`src/rtl/sobel_gradient_if.sv`:
```
// sobel_gradient_if
//   Pixel-stream and result bundle for sobel_gradient.
//   Handshake: a pixel moves on a rising clk edge where pixel_valid and
//   pixel_ready are both high. pixel_in and full_load are meaningful only
//   while pixel_valid is high. The producer may raise or drop pixel_valid
//   freely. pixel_ready never depends on pixel_valid.
//   Signals:
//     pixel_valid  producer -> block  pixel_in holds a pixel
//     pixel_in     producer -> block  8-bit unsigned grayscale pixel
//     full_load    producer -> block  first pixel of burst: 1 = 9-pixel load, 0 = column shift
//     pixel_ready  block -> producer  block accepts a pixel this cycle
//     gx, gy       block -> consumer  10-bit two's-complement gradients (halved)
//     calc_done    block -> consumer  one-cycle pulse: gx/gy just updated
interface sobel_gradient_if;
    logic       pixel_valid;
    logic [7:0] pixel_in;
    logic       full_load;
    logic       pixel_ready;
    logic [9:0] gx;
    logic [9:0] gy;
    logic       calc_done;

    modport master (
        output pixel_valid, pixel_in, full_load,
        input  pixel_ready, gx, gy, calc_done
    );

    modport slave (
        input  pixel_valid, pixel_in, full_load,
        output pixel_ready, gx, gy, calc_done
    );
endinterface

```
`src/rtl/sobel_gradient.sv`:
```
// sobel_gradient
//   Collects a 3x3 window of 8-bit pixels, either as a full row-major load
//   of 9 pixels or as a 3-pixel column shift. It then computes the Sobel
//   gradients over two pipeline cycles: partial sums, then difference and halving.
//   Ports:
//     clk      rising-edge clock
//     rst      asynchronous active-high reset
//     pix_if   sobel_gradient_if.slave (pixel handshake in, gx/gy/calc_done out)
//     state_o  current FSM state (0 IDLE, 1 LOAD, 2 CALC1, 3 CALC2), for observation
module sobel_gradient (
    input  logic                   clk,
    input  logic                   rst,
    sobel_gradient_if.slave        pix_if,
    output logic [1:0]             state_o
);

    typedef enum logic [1:0] {
        IDLE  = 2'd0,
        LOAD  = 2'd1,
        CALC1 = 2'd2,
        CALC2 = 2'd3
    } state_t;

    state_t      state_q, state_d;
    logic [3:0]  count_q, count_d;
    logic        full_q, full_d;
    logic [7:0]  win_q [9];
    logic [7:0]  win_d [9];
    logic [7:0]  col_q [2];
    logic [7:0]  col_d [2];
    logic [9:0]  gxp_q, gxp_d, gxn_q, gxn_d;
    logic [9:0]  gyp_q, gyp_d, gyn_q, gyn_d;
    logic [9:0]  gx_q, gx_d, gy_q, gy_d;
    logic        done_q, done_d;
    logic        accept;
    logic [10:0] gx_full, gy_full;

    // a + 2b + c, at most 1020, so it fits in 10 bits unsigned
    function automatic logic [9:0] tap_sum(input logic [7:0] a, input logic [7:0] b,
                                           input logic [7:0] c);
        return {2'b00, a} + {1'b0, b, 1'b0} + {2'b00, c};
    endfunction

    // Ready is forced low during reset so nothing is accepted while the block is held
    assign pix_if.pixel_ready = !rst && ((state_q == IDLE) || (state_q == LOAD));
    assign accept             = pix_if.pixel_valid && pix_if.pixel_ready;

    // Window index is r*3 + c
    always_comb begin
        state_d = state_q;
        count_d = count_q;
        full_d  = full_q;
        win_d   = win_q;
        col_d   = col_q;
        case (state_q)
            IDLE: begin
                if (accept) begin
                    full_d  = pix_if.full_load;
                    count_d = 4'd1;
                    if (pix_if.full_load) win_d[0] = pix_if.pixel_in;
                    else                  col_d[0] = pix_if.pixel_in;
                    state_d = LOAD;
                end
            end
            LOAD: begin
                if (accept) begin
                    count_d = count_q + 4'd1;
                    if (full_q) begin
                        win_d[count_q] = pix_if.pixel_in;
                        if (count_q == 4'd8) begin
                            count_d = 4'd0;
                            state_d = CALC1;
                        end
                    end else if (count_q == 4'd2) begin
                        // Third pixel of a column: shift left and append the new column
                        for (int r = 0; r < 3; r++) begin
                            win_d[r*3]     = win_q[r*3 + 1];
                            win_d[r*3 + 1] = win_q[r*3 + 2];
                        end
                        win_d[2] = col_q[0];
                        win_d[5] = col_q[1];
                        win_d[8] = pix_if.pixel_in;
                        count_d  = 4'd0;
                        state_d  = CALC1;
                    end else begin
                        col_d[1] = pix_if.pixel_in;
                    end
                end
            end
            CALC1:   state_d = CALC2;
            CALC2:   state_d = IDLE;
            default: state_d = IDLE;
        endcase
    end

    // Arithmetic pipeline: stage 1 registers the four positive/negative tap sums,
    // stage 2 subtracts at 11 bits and drops the LSB (arithmetic shift, floor).
    assign gx_full = {1'b0, gxp_q} - {1'b0, gxn_q};
    assign gy_full = {1'b0, gyp_q} - {1'b0, gyn_q};

    always_comb begin
        gxp_d  = gxp_q;
        gxn_d  = gxn_q;
        gyp_d  = gyp_q;
        gyn_d  = gyn_q;
        gx_d   = gx_q;
        gy_d   = gy_q;
        done_d = 1'b0;
        if (state_q == CALC1) begin
            gxp_d = tap_sum(win_q[2], win_q[5], win_q[8]);
            gxn_d = tap_sum(win_q[0], win_q[3], win_q[6]);
            gyp_d = tap_sum(win_q[6], win_q[7], win_q[8]);
            gyn_d = tap_sum(win_q[0], win_q[1], win_q[2]);
        end
        if (state_q == CALC2) begin
            gx_d   = gx_full[10:1];
            gy_d   = gy_full[10:1];
            done_d = 1'b1;
        end
    end

    always_ff @(posedge clk or posedge rst) begin
        if (rst) begin
            state_q <= IDLE;
            count_q <= 4'd0;
            full_q  <= 1'b0;
            for (int i = 0; i < 9; i++) win_q[i] <= 8'd0;
            for (int i = 0; i < 2; i++) col_q[i] <= 8'd0;
            gxp_q   <= 10'd0;
            gxn_q   <= 10'd0;
            gyp_q   <= 10'd0;
            gyn_q   <= 10'd0;
            gx_q    <= 10'd0;
            gy_q    <= 10'd0;
            done_q  <= 1'b0;
        end else begin
            state_q <= state_d;
            count_q <= count_d;
            full_q  <= full_d;
            win_q   <= win_d;
            col_q   <= col_d;
            gxp_q   <= gxp_d;
            gxn_q   <= gxn_d;
            gyp_q   <= gyp_d;
            gyn_q   <= gyn_d;
            gx_q    <= gx_d;
            gy_q    <= gy_d;
            done_q  <= done_d;
        end
    end

    assign pix_if.gx        = gx_q;
    assign pix_if.gy        = gy_q;
    assign pix_if.calc_done = done_q;
    assign state_o          = state_q;

endmodule

```
`src/flat_wrapper.sv`:
```
// flat-port wrapper written by rule: the top's interface ports become plain ports
module sobel_gradient_flat 
  (clk, rst, state_o, pix_if_pixel_valid, pix_if_pixel_in, pix_if_full_load, pix_if_pixel_ready, pix_if_gx, pix_if_gy, pix_if_calc_done);
  sobel_gradient_if pix_if_i ();
  input  logic clk;
  input  logic rst;
  output logic [1:0] state_o;
  input wire logic [$bits(pix_if_i.pixel_valid)-1:0] pix_if_pixel_valid;
  input wire logic [$bits(pix_if_i.pixel_in)-1:0] pix_if_pixel_in;
  input wire logic [$bits(pix_if_i.full_load)-1:0] pix_if_full_load;
  output wire logic [$bits(pix_if_i.pixel_ready)-1:0] pix_if_pixel_ready;
  output wire logic [$bits(pix_if_i.gx)-1:0] pix_if_gx;
  output wire logic [$bits(pix_if_i.gy)-1:0] pix_if_gy;
  output wire logic [$bits(pix_if_i.calc_done)-1:0] pix_if_calc_done;
  assign pix_if_i.pixel_valid = pix_if_pixel_valid;
  assign pix_if_i.pixel_in = pix_if_pixel_in;
  assign pix_if_i.full_load = pix_if_full_load;
  assign pix_if_pixel_ready = pix_if_i.pixel_ready;
  assign pix_if_gx = pix_if_i.gx;
  assign pix_if_gy = pix_if_i.gy;
  assign pix_if_calc_done = pix_if_i.calc_done;
  sobel_gradient u_core (.clk(clk), .rst(rst), .pix_if(pix_if_i), .state_o(state_o));
endmodule
```
`config.mk`:
```
export PLATFORM = ihp-sg13g2
export DESIGN_NAME = sobel_gradient_flat
export DESIGN_NICKNAME = d
export VERILOG_FILES = /design/src/rtl/sobel_gradient_if.sv /design/src/rtl/sobel_gradient.sv /design/src/flat_wrapper.sv
export SDC_FILE = /design/constraint.sdc
export NUM_CORES = 1
export LEC_CHECK = 0
export ABC_AREA = 1
export BUFFER_PORTS_ARGS = -buffer_cell sg13g2_buf_2
export CORE_MARGIN = 20
export CORE_UTILIZATION = 35
export CTS_CLUSTER_SIZE = 5
export DETAILED_ROUTE_END_ITERATION = 8
export HOLD_SLACK_MARGIN = 0.15
export PLACE_DENSITY = 0.61
export SETUP_SLACK_MARGIN = 0.5
export SYNTH_ARGS = -nofsm -noshare
export SYNTH_HDL_FRONTEND = slang
export SYNTH_SLANG_ARGS = --single-unit
```
`constraint.sdc`:
```
create_clock -name clk -period 8.9 [get_ports clk]
set_input_delay 1.78 -clock clk [delete_from_list [all_inputs] [get_ports clk]]
set_output_delay 1.78 -clock clk [all_outputs]
set_load 0.05 [all_outputs]
```
## Yosys cells after proc, flatten, opt, wreduce, memory -nomap -nowiden

Index checks and enable logic that the tools add are counted.

- Add/subtract/negate cells: 11
- Order comparisons: 2
- Equality and inequality tests: 10
- Multiplexer cells: 22
- Bitwise operators: 4
- Reduce and logical (&&, ||, !) cells: 15

Operators with widths:

| kind | count |
|---|---|
| $mux 72 | 3 |
| $bwmux 72 | 1 |
| $add 10x8->10 | 4 |
| $add 8x9->10 | 4 |
| $demux 8 s4 | 1 |
| $mux 8 | 3 |
| $sub 10x10->11 | 2 |
| $mux 4 | 5 |
| $pmux 8 s2 | 1 |
| $mux 2 | 5 |
| $reduce_and 3->1 | 3 |
| $pmux 2 s4 | 1 |
| $pmux 4 s2 | 1 |
| $reduce_and 4->1 | 2 |
| $ge 5x5->1 const B | 1 |
| $lt 5x1->1 const B | 1 |
| $not 4->5 | 1 |
| $reduce_and 5->1 | 1 |
| $add 4x1->4 const B | 1 |
| $eq 2x2->1 const B | 2 |
| $eq 4x2->1 const B | 1 |
| $eq 4x4->1 const B | 1 |
| $ne 2x1->1 const B | 2 |
| $reduce_bool 2->1 | 2 |
| 11 further kinds | 15 |

- Register bits: 156
- Bits of input ports: 12

## Logic depth before layout (Yosys ltp)

Gate-level depths: netlist of run 1.

- Word-level depth: 9
- Gate-level depth with buffers: 21
- Mapped depth without buffers: 20

## Worst setup path after synthesis of run 1

OpenSTA, ideal clock, no wires.

- Path type: input to output
- Start: in rst
- End: out pix_if_pixel_ready
- Data arrival time: 2.125 ns
- Data required time: 7.120 ns
- Setup slack: 4.995 ns
- Stages on the path: 1
- Path through: nor2_1

- Cells in the longest elaborated chain, start to end: 2

RTL lines:

| what | RTL line | source |
|---|---|---|
| from (decl) | flat_wrapper.sv:6 | `input logic rst;` |
| $logic_not 1->1 (no line) | -- |  |
| $logic_and 1x1->1 | sobel_gradient.sv:45 | `assign pix_if.pixel_ready = !rst && ((state_q == IDLE) \|\| (state_q == LOAD));` |
| to (decl) | flat_wrapper.sv:11 | `output wire logic [$bits(pix_if_i.pixel_ready)-1:0] pix_if_pixel_ready;` |

No other way between the ends.

## Worst setup path in the final report of run 1

Same ends and word-level chain as after synthesis.

==> impl_results.html, run 1 <==
<table>
<tr><th>Metric</th><th>Value</th></tr>
<tr><th colspan="2">Run status</th></tr>
<tr><td>Status</td><td>complete, but fails checks</td></tr>
<tr><td>Violated checks</td><td>max-fanout violations</td></tr>
<tr><th colspan="2">Clock network</th></tr>
<tr><td>Post-CTS setup buffer count</td><td>0</td></tr>
<tr><td>Post_cts resized</td><td>0</td></tr>
<tr><td>Quantity of hold-fixing buffers added after cts</td><td>0</td></tr>
<tr><td>TritonCTS sink count</td><td>156</td></tr>
<tr><td>Clock buffer count from CTS</td><td>49</td></tr>
<tr><td>Later-pin clock latency in the skew report</td><td>0.37 ns</td></tr>
<tr><td>Deepest level of the CTS H-tree</td><td>5</td></tr>
<tr><td>Clock slew at the register clock pins of the worst setup and hold paths</td><td>0.02 ns</td></tr>
<tr><td>Cell at the root of the clock tree</td><td>buf_8</td></tr>
<tr><td>Clock tree from TritonCTS</td><td>built</td></tr>
<tr><td>Max Buffers Root-to-Sink</td><td>3</td></tr>
<tr><th colspan="2">Setup path</th></tr>
<tr><td>Worst reg2reg path startpoint</td><td>u_core.state_o[1]</td></tr>
<tr><td>Largest fanout on the critical path</td><td>2</td></tr>
<tr><td>Required time of the critical path</td><td>7.12 ns</td></tr>
<tr><td>Data arrival time of the critical path</td><td>2.11 ns</td></tr>
<tr><td>Worst Path Class, Setup</td><td>input pin to primary output</td></tr>
<tr><td>Category of the worst setup path capture point</td><td>primary output</td></tr>
<tr><td>Worst setup path startpoint</td><td>rst</td></tr>
<tr><td>Setup crit start kind</td><td>input pin</td></tr>
<tr><th colspan="2">Floorplanning</th></tr>
<tr><td>Placeable core area</td><td>45900 um^2</td></tr>
<tr><td>Starting density of the core</td><td>0.361</td></tr>
<tr><td>Well Taps</td><td>0</td></tr>
<tr><td>I/O Pins</td><td>36</td></tr>
<tr><td>Die outline height</td><td>258 um</td></tr>
<tr><td>Width of the chip</td><td>258 um</td></tr>
<tr><td>Std cell rows</td><td>56</td></tr>
<tr><td>Die Area</td><td>66300 um^2</td></tr>
<tr><th colspan="2">Placed design</th></tr>
<tr><td>Count of buffers from port buffering</td><td>35</td></tr>
<tr><td>Global placement routability congestion</td><td>0.473</td></tr>
<tr><td>Worst Setup Slack post-DPL</td><td>5.00 ns</td></tr>
<tr><td>DPL Wire Length</td><td>23.0 mm</td></tr>
<tr><td>Cell area after placement</td><td>17000 um^2</td></tr>
<tr><th colspan="2">STA</th></tr>
<tr><td>RSZ-0062 raised after global routing</td><td>false</td></tr>
<tr><td>Final hold vios</td><td>0</td></tr>
<tr><td>Worst hold slack after final layout</td><td>0.288 ns</td></tr>
<tr><td>Final worst slack</td><td>5.01 ns</td></tr>
<tr><td>Slew headroom</td><td>0.800</td></tr>
<tr><td>Final Max Tran Viols</td><td>0</td></tr>
<tr><td>Maximum frequency from static timing analysis</td><td>0.257 GHz</td></tr>
<tr><td>Number of max-fanout violations in the final report</td><td>1</td></tr>
<tr><td>Worst Skew</td><td>0.0113 ns</td></tr>
<tr><td>Final count of negative-setup-slack endpoints</td><td>0</td></tr>
<tr><td>Final TNS setup</td><td>0 ns</td></tr>
<tr><td>Final clock period utilization by the worst path</td><td>0.437</td></tr>
<tr><td>Transition time at the pin with the least slew margin</td><td>0.501 ns</td></tr>
<tr><td>Final critical-path required period</td><td>3.89 ns</td></tr>
<tr><th colspan="2">Cells and area</th></tr>
<tr><td>Final net count</td><td>1258</td></tr>
<tr><td>Antenna cells</td><td>0</td></tr>
<tr><td>Layout-stage area growth over the synthesis result</td><td>11.6%</td></tr>
<tr><td>Post-route cell area</td><td>18500 um^2</td></tr>
<tr><td>Proportion of layout cells with a drive suffix above 1</td><td>0.117</td></tr>
<tr><th colspan="2">Min path</th></tr>
<tr><td>Kind of path behind the tightest hold check</td><td>flop to flop</td></tr>
<tr><td>Hold wc startpoint</td><td>u_core.pix_if.gy[8]</td></tr>
<tr><th colspan="2">Synth</th></tr>
<tr><td>Number of storage elements in the synthesis netlist</td><td>156</td></tr>
<tr><td>Post-synth design cell area</td><td>16600 um^2</td></tr>
<tr><td>Post-Synthesis Net Count</td><td>1144</td></tr>
<tr><td>Synth Warn #</td><td>1</td></tr>
<tr><td>Cells after Synth</td><td>1132</td></tr>
<tr><td>Synth Area per Inst</td><td>14.6 um^2</td></tr>
<tr><td>Count of unique library cells instantiated by Yosys</td><td>29</td></tr>
<tr><td>Top FF cell, synth</td><td>dfrbpq_1</td></tr>
<tr><td>Fraction of the yosys area taken by sequential cells</td><td>0.461</td></tr>
<tr><th colspan="2">Detailed routing</th></tr>
<tr><td>Post-route antenna net violation count</td><td>0</td></tr>
<tr><td>Count of vias placed by the detailed router</td><td>7282</td></tr>
<tr><td>Number of DRC markers in iteration 0</td><td>240</td></tr>
<tr><td>Via/cell ratio</td><td>5.83</td></tr>
<tr><td>Post-detailed-route DRC marker count</td><td>0</td></tr>
<tr><td>Total wirelength of the detailed-routed design</td><td>29.1 mm</td></tr>
<tr><td>Number of detailed-route iterations in the first pass</td><td>4</td></tr>
<tr><td>Avg WL per Cell</td><td>23.3 um</td></tr>
<tr><th colspan="2">Global routing</th></tr>
<tr><td>First-pass GRT wire length</td><td>47.0 mm</td></tr>
<tr><td>Total global-route track usage</td><td>0.0603</td></tr>
<tr><td>Pin count of the biggest net entering global routing</td><td>17</td></tr>
<tr><td>Antenna violations before repair</td><td>0</td></tr>
<tr><td>Vias in the first global route</td><td>7614</td></tr>
<tr><td>Final global-route overflow total</td><td>0</td></tr>
<tr><th colspan="2">Job</th></tr>
<tr><td>Total of max-cap violations</td><td>0</td></tr>
</table>
## through the flow
stage / utilization / instances
2_1_floorplan: - / 1132
3_3_place_gp: 0.369 / 1195
3_5_place_dp: 0.369 / 1195
4_1_cts: 0.402 / 1248
5_1_grt: 0.402 / 1248
6_report: 0.402 / 1248
## layer usage
| metal | vias to the layer above | GRT usage | wire length (um) |
|---|---|---|---|
| Metal1 | 4013 | - | - |
| Metal2 | 3207 | 0.132 | 13900 |
| Metal3 | 62 | 0.111 | 14600 |
| Metal4 | 0 | 0 | 562 |
| Metal5 | - | 0 | 0 |
## area by class of cell
class | count | area [um^2]
multi-input cells | 818 | 7850
fillers | 2883 | 27400
clock buffers | 49 | 1500
repair buffers | 108 | 847
clock inverters | 4 | 21.8
flip-flops and latches | 156 | 7640
inverters | 113 | 624
## synthesized netlist by cell type, types with 2 or more instances
library cell,n,share of area
buf_8,4,0.0057
buf_2,11,0.0060
xnor2_1,82,0.072
and2_1,2,0.0011
nor2b_1,23,0.013
mux2_1,12,0.013
o21ai_1,107,0.059
dfrbpq_1,156,0.46
nor2_2,5,0.0033
nand3_1,31,0.017
a22oi_1,22,0.014
a21o_1,4,0.0031
nand2b_1,19,0.010
inv_2,2,0.00088
nand2_1,175,0.077
inv_1,110,0.036
xor2_1,34,0.030
nand2_2,52,0.034
nor3_1,18,0.0099
buf_1,29,0.013
nand4_1,2,0.0013
nor2_1,104,0.046
nand3b_1,4,0.0031
a21oi_1,119,0.065
## worst max-delay path, stage by stage
cell and delay, ns:
buf_2 0.06, nor2_1 0.09, buf_2 0.18
## worst paths after layout
| kind | to | cells after the start | slack, ns |
|---|---|---|---|
| max reg2reg | u_core.pix_if.gy[1] | 10 | 7.13 |
| max | pix_if_pixel_ready | 3 | 5.01 |
| min | u_core.pix_if.gy[8] | 2 | 0.29 |
| min reg2reg | u_core.pix_if.gy[8] | 2 | 0.29 |
| min in group asynchronous | u_core.win_q[24] | 3 | 1.91 |
| max in group asynchronous | u_core.gyp_q[7] | 8 | 5.82 |
## registers in the layout, indices dropped and copies added, names as in the netlist
signal                   count
u_core.win_q                72
u_core.col_q                16
u_core.gxn_q                10
u_core.gxp_q                10
u_core.gyn_q                10
u_core.gyp_q                10
u_core.pix_if.gx            10
u_core.pix_if.gy            10
u_core.count_q               4
u_core.state_o               2
u_core.full_q                1
u_core.pix_if.calc_done      1
## cells by family (layout without fill, tap and decap cells)
family	after synthesis	in the layout	synth area share
AND/OR/NAND/NOR	438	438	0.218
AO/OA/AOI/OAI	252	252	0.141
buffers and inverters	158	274	0.0649
flip-flops	156	156	0.461
XOR/XNOR	116	116	0.102
multiplexers	12	12	0.0131
## placed cells by master (no fill, tap or decap), drive strengths merged
cell type  count
a21o           4
a21oi        119
a22oi         22
and2           2
buf          157
dfrbpq       156
inv          117
mux2          12
nand2        227
nand2b        20
nand3         31
nand3b         4
nand4          2
nor2         109
nor2b         23
nor3          19
nor4           1
o21ai        107
xnor2         82
xor2          34
Power of run 1 is not shown: default switching activity piles up to over one toggle a cycle in this logic, so the estimate is an artifact.
==> run 2: changes to the inputs <==
--- a/config.mk
+++ b/config.mk
@@ -12,7 +12,7 @@
 export CTS_CLUSTER_SIZE = 5
 export DETAILED_ROUTE_END_ITERATION = 8
 export HOLD_SLACK_MARGIN = 0.15
-export PLACE_DENSITY = 0.61
+export PLACE_DENSITY = 0.63
 export SETUP_SLACK_MARGIN = 0.5
 export SYNTH_ARGS = -nofsm -noshare
 export SYNTH_HDL_FRONTEND = slang
==> constraint.sdc (replaced) <==
create_clock -name clk -period 3.5 [get_ports clk]
set_input_delay 0.7 -clock clk [delete_from_list [all_inputs] [get_ports clk]]
set_output_delay 0.7 -clock clk [all_outputs]
set_load 0.05 [all_outputs]
==> impl_results.html, run 2 (synthesis results as in run 1) <==
<table>
<tr><th>Metric</th><th>Value</th></tr>
<tr><th colspan="2">Cells and area</th></tr>
<tr><td>Number of fill cells in the layout</td><td>2842 (-1.4%)</td></tr>
<tr><td>Layout Cells excl Fill</td><td>1246 (-0.16%)</td></tr>
<tr><td>Top register by number of flip-flops</td><td>u_core.win_q</td></tr>
<tr><td>Proportion of layout cells with a drive suffix above 1</td><td>0.120 (+0.00260)</td></tr>
<tr><td>Final core area utilization</td><td>0.402 (about the same)</td></tr>
<tr><td>Commonest cells after routing, fill and taps aside</td><td>175 x nand2_1, 156 x dfrbpq_1, 119 x a21oi_1</td></tr>
<tr><td>Antenna cells</td><td>0 (unchanged)</td></tr>
<tr><td>Flip-flop count of the largest register after layout</td><td>72 (unchanged)</td></tr>
<tr><td>Most common library cell in the layout ignoring fill and taps</td><td>nand2_1</td></tr>
<tr><td>Final net count</td><td>1256 (-0.16%)</td></tr>
<tr><td>Multi-input gate area</td><td>7850 um^2 (unchanged)</td></tr>
<tr><td>Layout-stage area growth over the synthesis result</td><td>11.6% (about the same)</td></tr>
<tr><td>Biggest registers after layout</td><td>u_core.win_q: 72 flops, u_core.col_q: 16 flops</td></tr>
<tr><td>Sequential cell area in the final layout</td><td>7640 um^2 (unchanged)</td></tr>
<tr><th colspan="2">Global routing</th></tr>
<tr><td>Global routing Metal4 resource utilization</td><td>0 (unchanged)</td></tr>
<tr><td>Global-route Metal3 utilization</td><td>0.114 (+0.00295)</td></tr>
<tr><td>First-pass GRT wire length</td><td>47.5 mm (+1.0%)</td></tr>
<tr><td>Final global-route overflow total</td><td>0 (unchanged)</td></tr>
<tr><td>Total global-route track usage</td><td>0.0611 (+0.000770)</td></tr>
<tr><td>Metal2 track demand over resource</td><td>0.132 (-0.000263)</td></tr>
<tr><td>Pin count of the biggest net entering global routing</td><td>17 (unchanged)</td></tr>
<tr><td>Antenna violations before repair</td><td>0 (unchanged)</td></tr>
<tr><td>Vias in the first global route</td><td>7696 (+1.1%)</td></tr>
<tr><td>Most Crowded Layer GR</td><td>Metal2</td></tr>
<tr><th colspan="2">Setup path</th></tr>
<tr><td>Worst setup path startpoint</td><td>rst</td></tr>
<tr><td>Destination of the worst register-to-register timing path</td><td>u_core.gxp_q[8]</td></tr>
<tr><td>Setup crit start kind</td><td>input pin</td></tr>
<tr><td>Reg2reg setup slack</td><td>1.77 ns (-5.36 ns)</td></tr>
<tr><td>Worst Path Class, Setup</td><td>input pin to primary output</td></tr>
<tr><td>Data arrival time of the critical path</td><td>1.03 ns (-1.08 ns)</td></tr>
<tr><td>Required time of the critical path</td><td>2.80 ns (-4.32 ns)</td></tr>
<tr><td>Capture point of the worst path</td><td>pix_if_pixel_ready</td></tr>
<tr><td>Register-to-Register Path Depth</td><td>16 (+6)</td></tr>
<tr><td>Worst reg2reg path startpoint</td><td>u_core.win_q[1]</td></tr>
<tr><td>Largest fanout on the critical path</td><td>2 (unchanged)</td></tr>
<tr><td>Category of the worst setup path capture point</td><td>primary output</td></tr>
<tr><th colspan="2">STA</th></tr>
<tr><td>Final clock period utilization by the worst path</td><td>0.495</td></tr>
<tr><td>Final critical-path required period</td><td>1.73 ns</td></tr>
<tr><td>Number of max-fanout violations in the final report</td><td>1 (unchanged)</td></tr>
<tr><td>Maximum frequency from static timing analysis</td><td>0.577 GHz</td></tr>
<tr><td>Final Max Tran Viols</td><td>0 (unchanged)</td></tr>
<tr><td>Final hold vios</td><td>0 (unchanged)</td></tr>
<tr><td>Final worst slack</td><td>1.77 ns (-3.24 ns)</td></tr>
<tr><td>Slew headroom</td><td>0.809 (+0.00929)</td></tr>
<tr><td>Final count of negative-setup-slack endpoints</td><td>0 (unchanged)</td></tr>
<tr><td>Final TNS setup</td><td>0 ns (unchanged)</td></tr>
<tr><td>Worst Skew</td><td>0.00516 ns (-0.00612 ns)</td></tr>
<tr><td>Transition time at the pin with the least slew margin</td><td>0.478 ns (-0.0233 ns)</td></tr>
<tr><td>RSZ-0062 raised after global routing</td><td>false</td></tr>
<tr><th colspan="2">Detailed routing</th></tr>
<tr><td>Post-detailed-route DRC marker count</td><td>0 (unchanged)</td></tr>
<tr><td>Post-route antenna net violation count</td><td>0 (unchanged)</td></tr>
<tr><td>Number of detailed-route iterations in the first pass</td><td>4 (unchanged)</td></tr>
<tr><td>Count of vias placed by the detailed router</td><td>7365 (+1.1%)</td></tr>
<tr><td>Via/cell ratio</td><td>5.91 (+1.3%)</td></tr>
<tr><td>Number of DRC markers in iteration 0</td><td>229 (-4.6%)</td></tr>
<tr><td>Avg WL per Cell</td><td>23.8 um (+2.0%)</td></tr>
<tr><td>Total wirelength of the detailed-routed design</td><td>29.6 mm (+1.9%)</td></tr>
<tr><th colspan="2">Clock network</th></tr>
<tr><td>Clock tree from TritonCTS</td><td>built</td></tr>
<tr><td>Deepest level of the CTS H-tree</td><td>5 (unchanged)</td></tr>
<tr><td>Clock buffer count from CTS</td><td>49 (unchanged)</td></tr>
<tr><td>TritonCTS sink count</td><td>156 (unchanged)</td></tr>
<tr><td>Post_cts resized</td><td>0 (unchanged)</td></tr>
<tr><td>Later-pin clock latency in the skew report</td><td>0.37 ns (about the same)</td></tr>
<tr><td>Clock slew at the register clock pins of the worst setup and hold paths</td><td>0.03 ns (about the same)</td></tr>
<tr><td>Cell at the root of the clock tree</td><td>buf_8</td></tr>
<tr><td>Post-CTS setup buffer count</td><td>0 (unchanged)</td></tr>
<tr><td>Max Buffers Root-to-Sink</td><td>3 (unchanged)</td></tr>
<tr><td>Quantity of hold-fixing buffers added after cts</td><td>0 (unchanged)</td></tr>
<tr><th colspan="2">Floorplanning</th></tr>
<tr><td>Starting density of the core</td><td>0.361 (unchanged)</td></tr>
<tr><td>Width of the chip</td><td>258 um (unchanged)</td></tr>
<tr><td>Placeable core area</td><td>45900 um^2 (unchanged)</td></tr>
<tr><td>Std cell rows</td><td>56 (unchanged)</td></tr>
<tr><td>Die outline height</td><td>258 um (unchanged)</td></tr>
<tr><td>I/O Pins</td><td>36 (unchanged)</td></tr>
<tr><td>Die Area</td><td>66300 um^2 (unchanged)</td></tr>
<tr><td>Well Taps</td><td>0 (unchanged)</td></tr>
<tr><th colspan="2">Placed design</th></tr>
<tr><td>Worst Setup Slack post-DPL</td><td>1.43 ns (-3.57 ns)</td></tr>
<tr><td>DPL Wire Length</td><td>23.5 mm (+2.2%)</td></tr>
<tr><td>Count of buffers from port buffering</td><td>35 (unchanged)</td></tr>
<tr><td>Global placement routability congestion</td><td>0.470 (-0.57%)</td></tr>
<tr><td>Total placed cells including tap cells</td><td>1193 (-0.17%)</td></tr>
<tr><th colspan="2">Run status</th></tr>
<tr><td>Status</td><td>complete, but fails checks</td></tr>
<tr><td>Violated checks</td><td>max-fanout violations</td></tr>
<tr><th colspan="2">Job</th></tr>
<tr><td>Total of max-cap violations</td><td>0 (unchanged)</td></tr>
<tr><th colspan="2">Min path</th></tr>
<tr><td>Kind of path behind the tightest hold check</td><td>flop to flop</td></tr>
</table>
-- run 2: cell types whose count changed in the layout (fill, tap and decap cells not counted), sizes merged --
cell,before,now
buf,157,155
-- run 2: final cells by class --
| cell class | instances | share of cell area |
|---|---|---|
| repair buffers | 106 | 0.0453 |
| clock buffers | 49 | 0.0814 |
| inverters | 113 | 0.0339 |
| flip-flops and latches | 156 | 0.414 |
| clock inverters | 4 | 0.00118 |
| multi-input cells | 818 | 0.425 |
-- run 2: critical path: stages --
cell,delay (ns)
buf_2,0.06
nor2_1,0.09
buf_2,0.18
-- run 2: metal layers --
| metal | share of wire | wire length, um | up-vias |
|---|---|---|---|
| Metal5 | 0.00014 | 4 | - |
| Metal4 | 0.0091 | 271 | 2 |
| Metal3 | 0.51 | 15000 | 71 |
| Metal2 | 0.48 | 14300 | 3277 |
| Metal1 | - | - | 4015 |
-- run 2: stage by stage --
stage,hold WS [ns],cell area (um^2)
CTS,0.291,18500
finish,0.288,18500
global placement,0.280,17000
global route,0.306,18500
floorplan,0.269,16600
detailed placement,0.282,17000
-- run 2: worst min-delay path by stage --
stage | startpoint | endpoint | depth (start not counted)
2_1_floorplan | u_core.col_q[0] | u_core.col_q[0] | 2
3_3_place_gp | u_core.col_q[5] | u_core.col_q[5] | 2
3_5_place_dp | u_core.col_q[5] | u_core.col_q[5] | 2
4_1_cts | u_core.col_q[5] | u_core.col_q[5] | 2
5_1_grt | u_core.col_q[3] | u_core.col_q[3] | 2
6_report | u_core.col_q[7] | u_core.col_q[7] | 2
Power of run 2 is left out for the same reason.
==> run 3: changes to the inputs <==
==> constraint.sdc (replaced) <==
create_clock -name clk -period 1.4 [get_ports clk]
set_input_delay 0.28 -clock clk [delete_from_list [all_inputs] [get_ports clk]]
set_output_delay 0.28 -clock clk [all_outputs]
set_load 0.05 [all_outputs]
==> impl_results.html, run 3 (synthesis results as in run 1) <==
<table>
<tr><th>Metric</th><th>Value</th></tr>
<tr><th colspan="2">Run status</th></tr>
<tr><td>Status</td><td>complete, but fails checks</td></tr>
<tr><td>Violated checks</td><td>max-fanout violations, negative setup slack</td></tr>
<tr><th colspan="2">Clock network</th></tr>
<tr><td>Later-pin clock latency in the skew report</td><td>0.37 ns (about the same)</td></tr>
<tr><td>TritonCTS sink count</td><td>156 (unchanged)</td></tr>
<tr><td>Clock tree from TritonCTS</td><td>built</td></tr>
<tr><td>Max Buffers Root-to-Sink</td><td>3 (unchanged)</td></tr>
<tr><td>Clock buffer count from CTS</td><td>49 (unchanged)</td></tr>
<tr><td>Deepest level of the CTS H-tree</td><td>5 (unchanged)</td></tr>
<tr><td>Clock slew at the register clock pins of the worst setup and hold paths</td><td>0.03 ns (about the same)</td></tr>
<tr><td>Cell at the root of the clock tree</td><td>buf_8</td></tr>
<tr><th colspan="2">Detailed routing</th></tr>
<tr><td>Number of DRC markers in iteration 0</td><td>396 (+73%)</td></tr>
<tr><td>DR WL Metal3</td><td>16.4 mm (+9.5%)</td></tr>
<tr><td>Avg WL per Cell</td><td>23.5 um (-1.1%)</td></tr>
<tr><td>Top sig layer</td><td>Metal4</td></tr>
<tr><td>Post-detailed-route DRC marker count</td><td>0 (unchanged)</td></tr>
<tr><td>Via/cell ratio</td><td>5.59 (-5.4%)</td></tr>
<tr><td>Metal4 wire len</td><td>1.40 mm (+420%)</td></tr>
<tr><td>Total wirelength of the detailed-routed design</td><td>37.3 mm (+26%)</td></tr>
<tr><td>Post-route antenna net violation count</td><td>0 (unchanged)</td></tr>
<tr><td>Count of vias placed by the detailed router</td><td>8882 (+21%)</td></tr>
<tr><td>Metal2 wire length</td><td>19.5 mm (+36%)</td></tr>
<tr><td>Number of detailed-route iterations in the first pass</td><td>4 (unchanged)</td></tr>
<tr><th colspan="2">Placed design</th></tr>
<tr><td>DPL Wire Length</td><td>24.7 mm (+4.8%)</td></tr>
<tr><td>Total placed cells including tap cells</td><td>1301 (+9.1%)</td></tr>
<tr><td>Global placement routability congestion</td><td>0.476 (+1.3%)</td></tr>
<tr><td>Worst Setup Slack post-DPL</td><td>-0.0604 ns (-1.49 ns)</td></tr>
<tr><td>Count of buffers from port buffering</td><td>35 (unchanged)</td></tr>
<tr><th colspan="2">Cells and area</th></tr>
<tr><td>Final net count</td><td>1595 (+27%)</td></tr>
<tr><td>Top register by number of flip-flops</td><td>u_core.win_q</td></tr>
<tr><td>Biggest registers after layout</td><td>u_core.win_q: 72 flops, u_core.col_q: 16 flops</td></tr>
<tr><td>Proportion of layout cells with a drive suffix above 1</td><td>0.300 (+0.180)</td></tr>
<tr><td>Most common library cell in the layout ignoring fill and taps</td><td>buf_1</td></tr>
<tr><td>Layout Cells excl Fill</td><td>1588 (+27%)</td></tr>
<tr><td>Antenna cells</td><td>0 (unchanged)</td></tr>
<tr><td>Layout-stage area growth over the synthesis result</td><td>43.2%</td></tr>
<tr><td>Flip-flop count of the largest register after layout</td><td>72 (unchanged)</td></tr>
<tr><td>Commonest cells after routing, fill and taps aside</td><td>289 x buf_1, 127 x nand2_1, 115 x dfrbpq_1</td></tr>
<tr><th colspan="2">STA</th></tr>
<tr><td>Final Max Tran Viols</td><td>0 (unchanged)</td></tr>
<tr><td>Slew headroom</td><td>0.896 (+0.0863)</td></tr>
<tr><td>Final hold vios</td><td>0 (unchanged)</td></tr>
<tr><td>Final critical-path required period</td><td>1.57 ns</td></tr>
<tr><td>Final count of negative-setup-slack endpoints</td><td>27 (+27)</td></tr>
<tr><td>Number of max-fanout violations in the final report</td><td>1 (unchanged)</td></tr>
<tr><td>Worst Skew</td><td>0.00617 ns (+0.00101 ns)</td></tr>
<tr><td>RSZ-0062 raised after global routing</td><td>true</td></tr>
<tr><td>Final worst slack</td><td>-0.169 ns (-1.93 ns)</td></tr>
<tr><td>Maximum frequency from static timing analysis</td><td>0.637 GHz</td></tr>
<tr><td>Final clock period utilization by the worst path</td><td>1.12</td></tr>
<tr><td>Transition time at the pin with the least slew margin</td><td>0.262 ns (-0.216 ns)</td></tr>
<tr><th colspan="2">Floorplanning</th></tr>
<tr><td>I/O Pins</td><td>36 (unchanged)</td></tr>
<tr><td>Placeable core area</td><td>45900 um^2 (unchanged)</td></tr>
<tr><td>Starting density of the core</td><td>0.361 (unchanged)</td></tr>
<tr><td>Well Taps</td><td>0 (unchanged)</td></tr>
<tr><td>Die outline height</td><td>258 um (unchanged)</td></tr>
<tr><td>Width of the chip</td><td>258 um (unchanged)</td></tr>
<tr><td>Die Area</td><td>66300 um^2 (unchanged)</td></tr>
<tr><td>Std cell rows</td><td>56 (unchanged)</td></tr>
<tr><th colspan="2">Setup path</th></tr>
<tr><td>Category of the worst setup path capture point</td><td>flop</td></tr>
<tr><td>Worst reg2reg path startpoint</td><td>u_core.win_q[50]</td></tr>
<tr><td>Setup crit start kind</td><td>flop</td></tr>
<tr><td>Required time of the critical path</td><td>1.65 ns (-1.15 ns)</td></tr>
<tr><td>Reg2reg setup slack</td><td>-0.17 ns (-1.93 ns)</td></tr>
<tr><td>Destination of the worst register-to-register timing path</td><td>u_core.gyn_q[2]</td></tr>
<tr><td>Worst Path Class, Setup</td><td>flop to flop</td></tr>
<tr><td>Data arrival time of the critical path</td><td>1.82 ns (+0.79 ns)</td></tr>
<tr><td>Register-to-Register Path Depth</td><td>15 (-1)</td></tr>
<tr><td>Largest fanout on the critical path</td><td>2 (unchanged)</td></tr>
<tr><th colspan="2">Min path</th></tr>
<tr><td>Hold wc startpoint</td><td>pix_if_pixel_in[6]</td></tr>
<tr><td>Worst hold endpoint</td><td>u_core.col_q[14]</td></tr>
<tr><td>Kind of path behind the tightest hold check</td><td>input pin to flop</td></tr>
<tr><td>Worst hold path stage count</td><td>3 (+1)</td></tr>
<tr><th colspan="2">Global routing</th></tr>
<tr><td>Pin count of the biggest net entering global routing</td><td>17 (unchanged)</td></tr>
<tr><td>First-pass GRT wire length</td><td>56.2 mm (+18%)</td></tr>
<tr><td>Total global-route track usage</td><td>0.0719 (+0.0109)</td></tr>
<tr><td>Vias in the first global route</td><td>9050 (+18%)</td></tr>
<tr><td>Antenna violations before repair</td><td>0 (unchanged)</td></tr>
<tr><td>Final global-route overflow total</td><td>0 (unchanged)</td></tr>
<tr><th colspan="2">Job</th></tr>
<tr><td>Total of max-cap violations</td><td>0 (unchanged)</td></tr>
</table>
run 3: final cells by class:
| class | count | area, um^2 |
|---|---|---|
| Clock buffer | 52 | 1530 |
| Clock inverter | 4 | 21.8 |
| Fill cell | 2538 | 22200 |
| Inverter | 113 | 708 |
| Multi-Input combinational cell | 818 | 8550 |
| Sequential cell | 156 | 7720 |
| Timing Repair Buffer | 445 | 5190 |
run 3: worst max path at each step:
stage	slack (ns)	startpoint	cells after the start	end
after floorplan	-0.007	u_core.win_q[1]	19	u_core.gxp_q[9]
after global placement	-0.04	u_core.win_q[25]	18	u_core.gxp_q[8]
after detailed placement	-0.06	u_core.win_q[50]	17	u_core.gyn_q[8]
after CTS	-0.08	u_core.win_q[57]	17	u_core.gyn_q[8]
after global routing	-0.29	u_core.gyn_q[1]	17	u_core.pix_if.gy[3]
final	-0.17	u_core.win_q[50]	15	u_core.gyn_q[2]
run 3: worst max-delay path, cell delays in order (launching register included):
cell and delay, ns:
dfrbpq_2 0.19, xnor2_1 0.16, xnor2_1 0.14, nor2_1 0.09, buf_1 0.10, buf_1 0.06
buf_1 0.07, buf_1 0.07, buf_1 0.06, buf_1 0.07, buf_1 0.08, buf_1 0.07
buf_1 0.06, nand2b_1 0.07, xnor2_1 0.09, a21oi_1 0.06
run 3: what timing repair did:
action,CTS,global route
gates resized for setup,269,101
hold buffers,4,1
endpoints found under the hold margin,6,1
pin swaps,48,41
setup endpoints to repair,176,178
setup buffers,182,44
run 3: per-stage QoR:
stage          hold WS (ns)  utilization  TNS [ns]  cell area [um^2]
3_3_place_gp          0.279        0.396    -0.162             18200
5_1_grt               0.163        0.516     -6.32             23700
2_1_floorplan         0.269            -   -0.0111             17000
3_5_place_dp          0.283        0.396    -0.358             18200
4_1_cts               0.152        0.496    -0.575             22800
6_report              0.168        0.516     -2.27             23700
run 3: per-layer routing:
metal   up-vias  global-route usage
Metal5        -                   0
Metal4        0             0.00230
Metal3      193               0.121
Metal2     3994               0.169
Metal1     4695                   -
Power of run 3 is left out for the same reason.
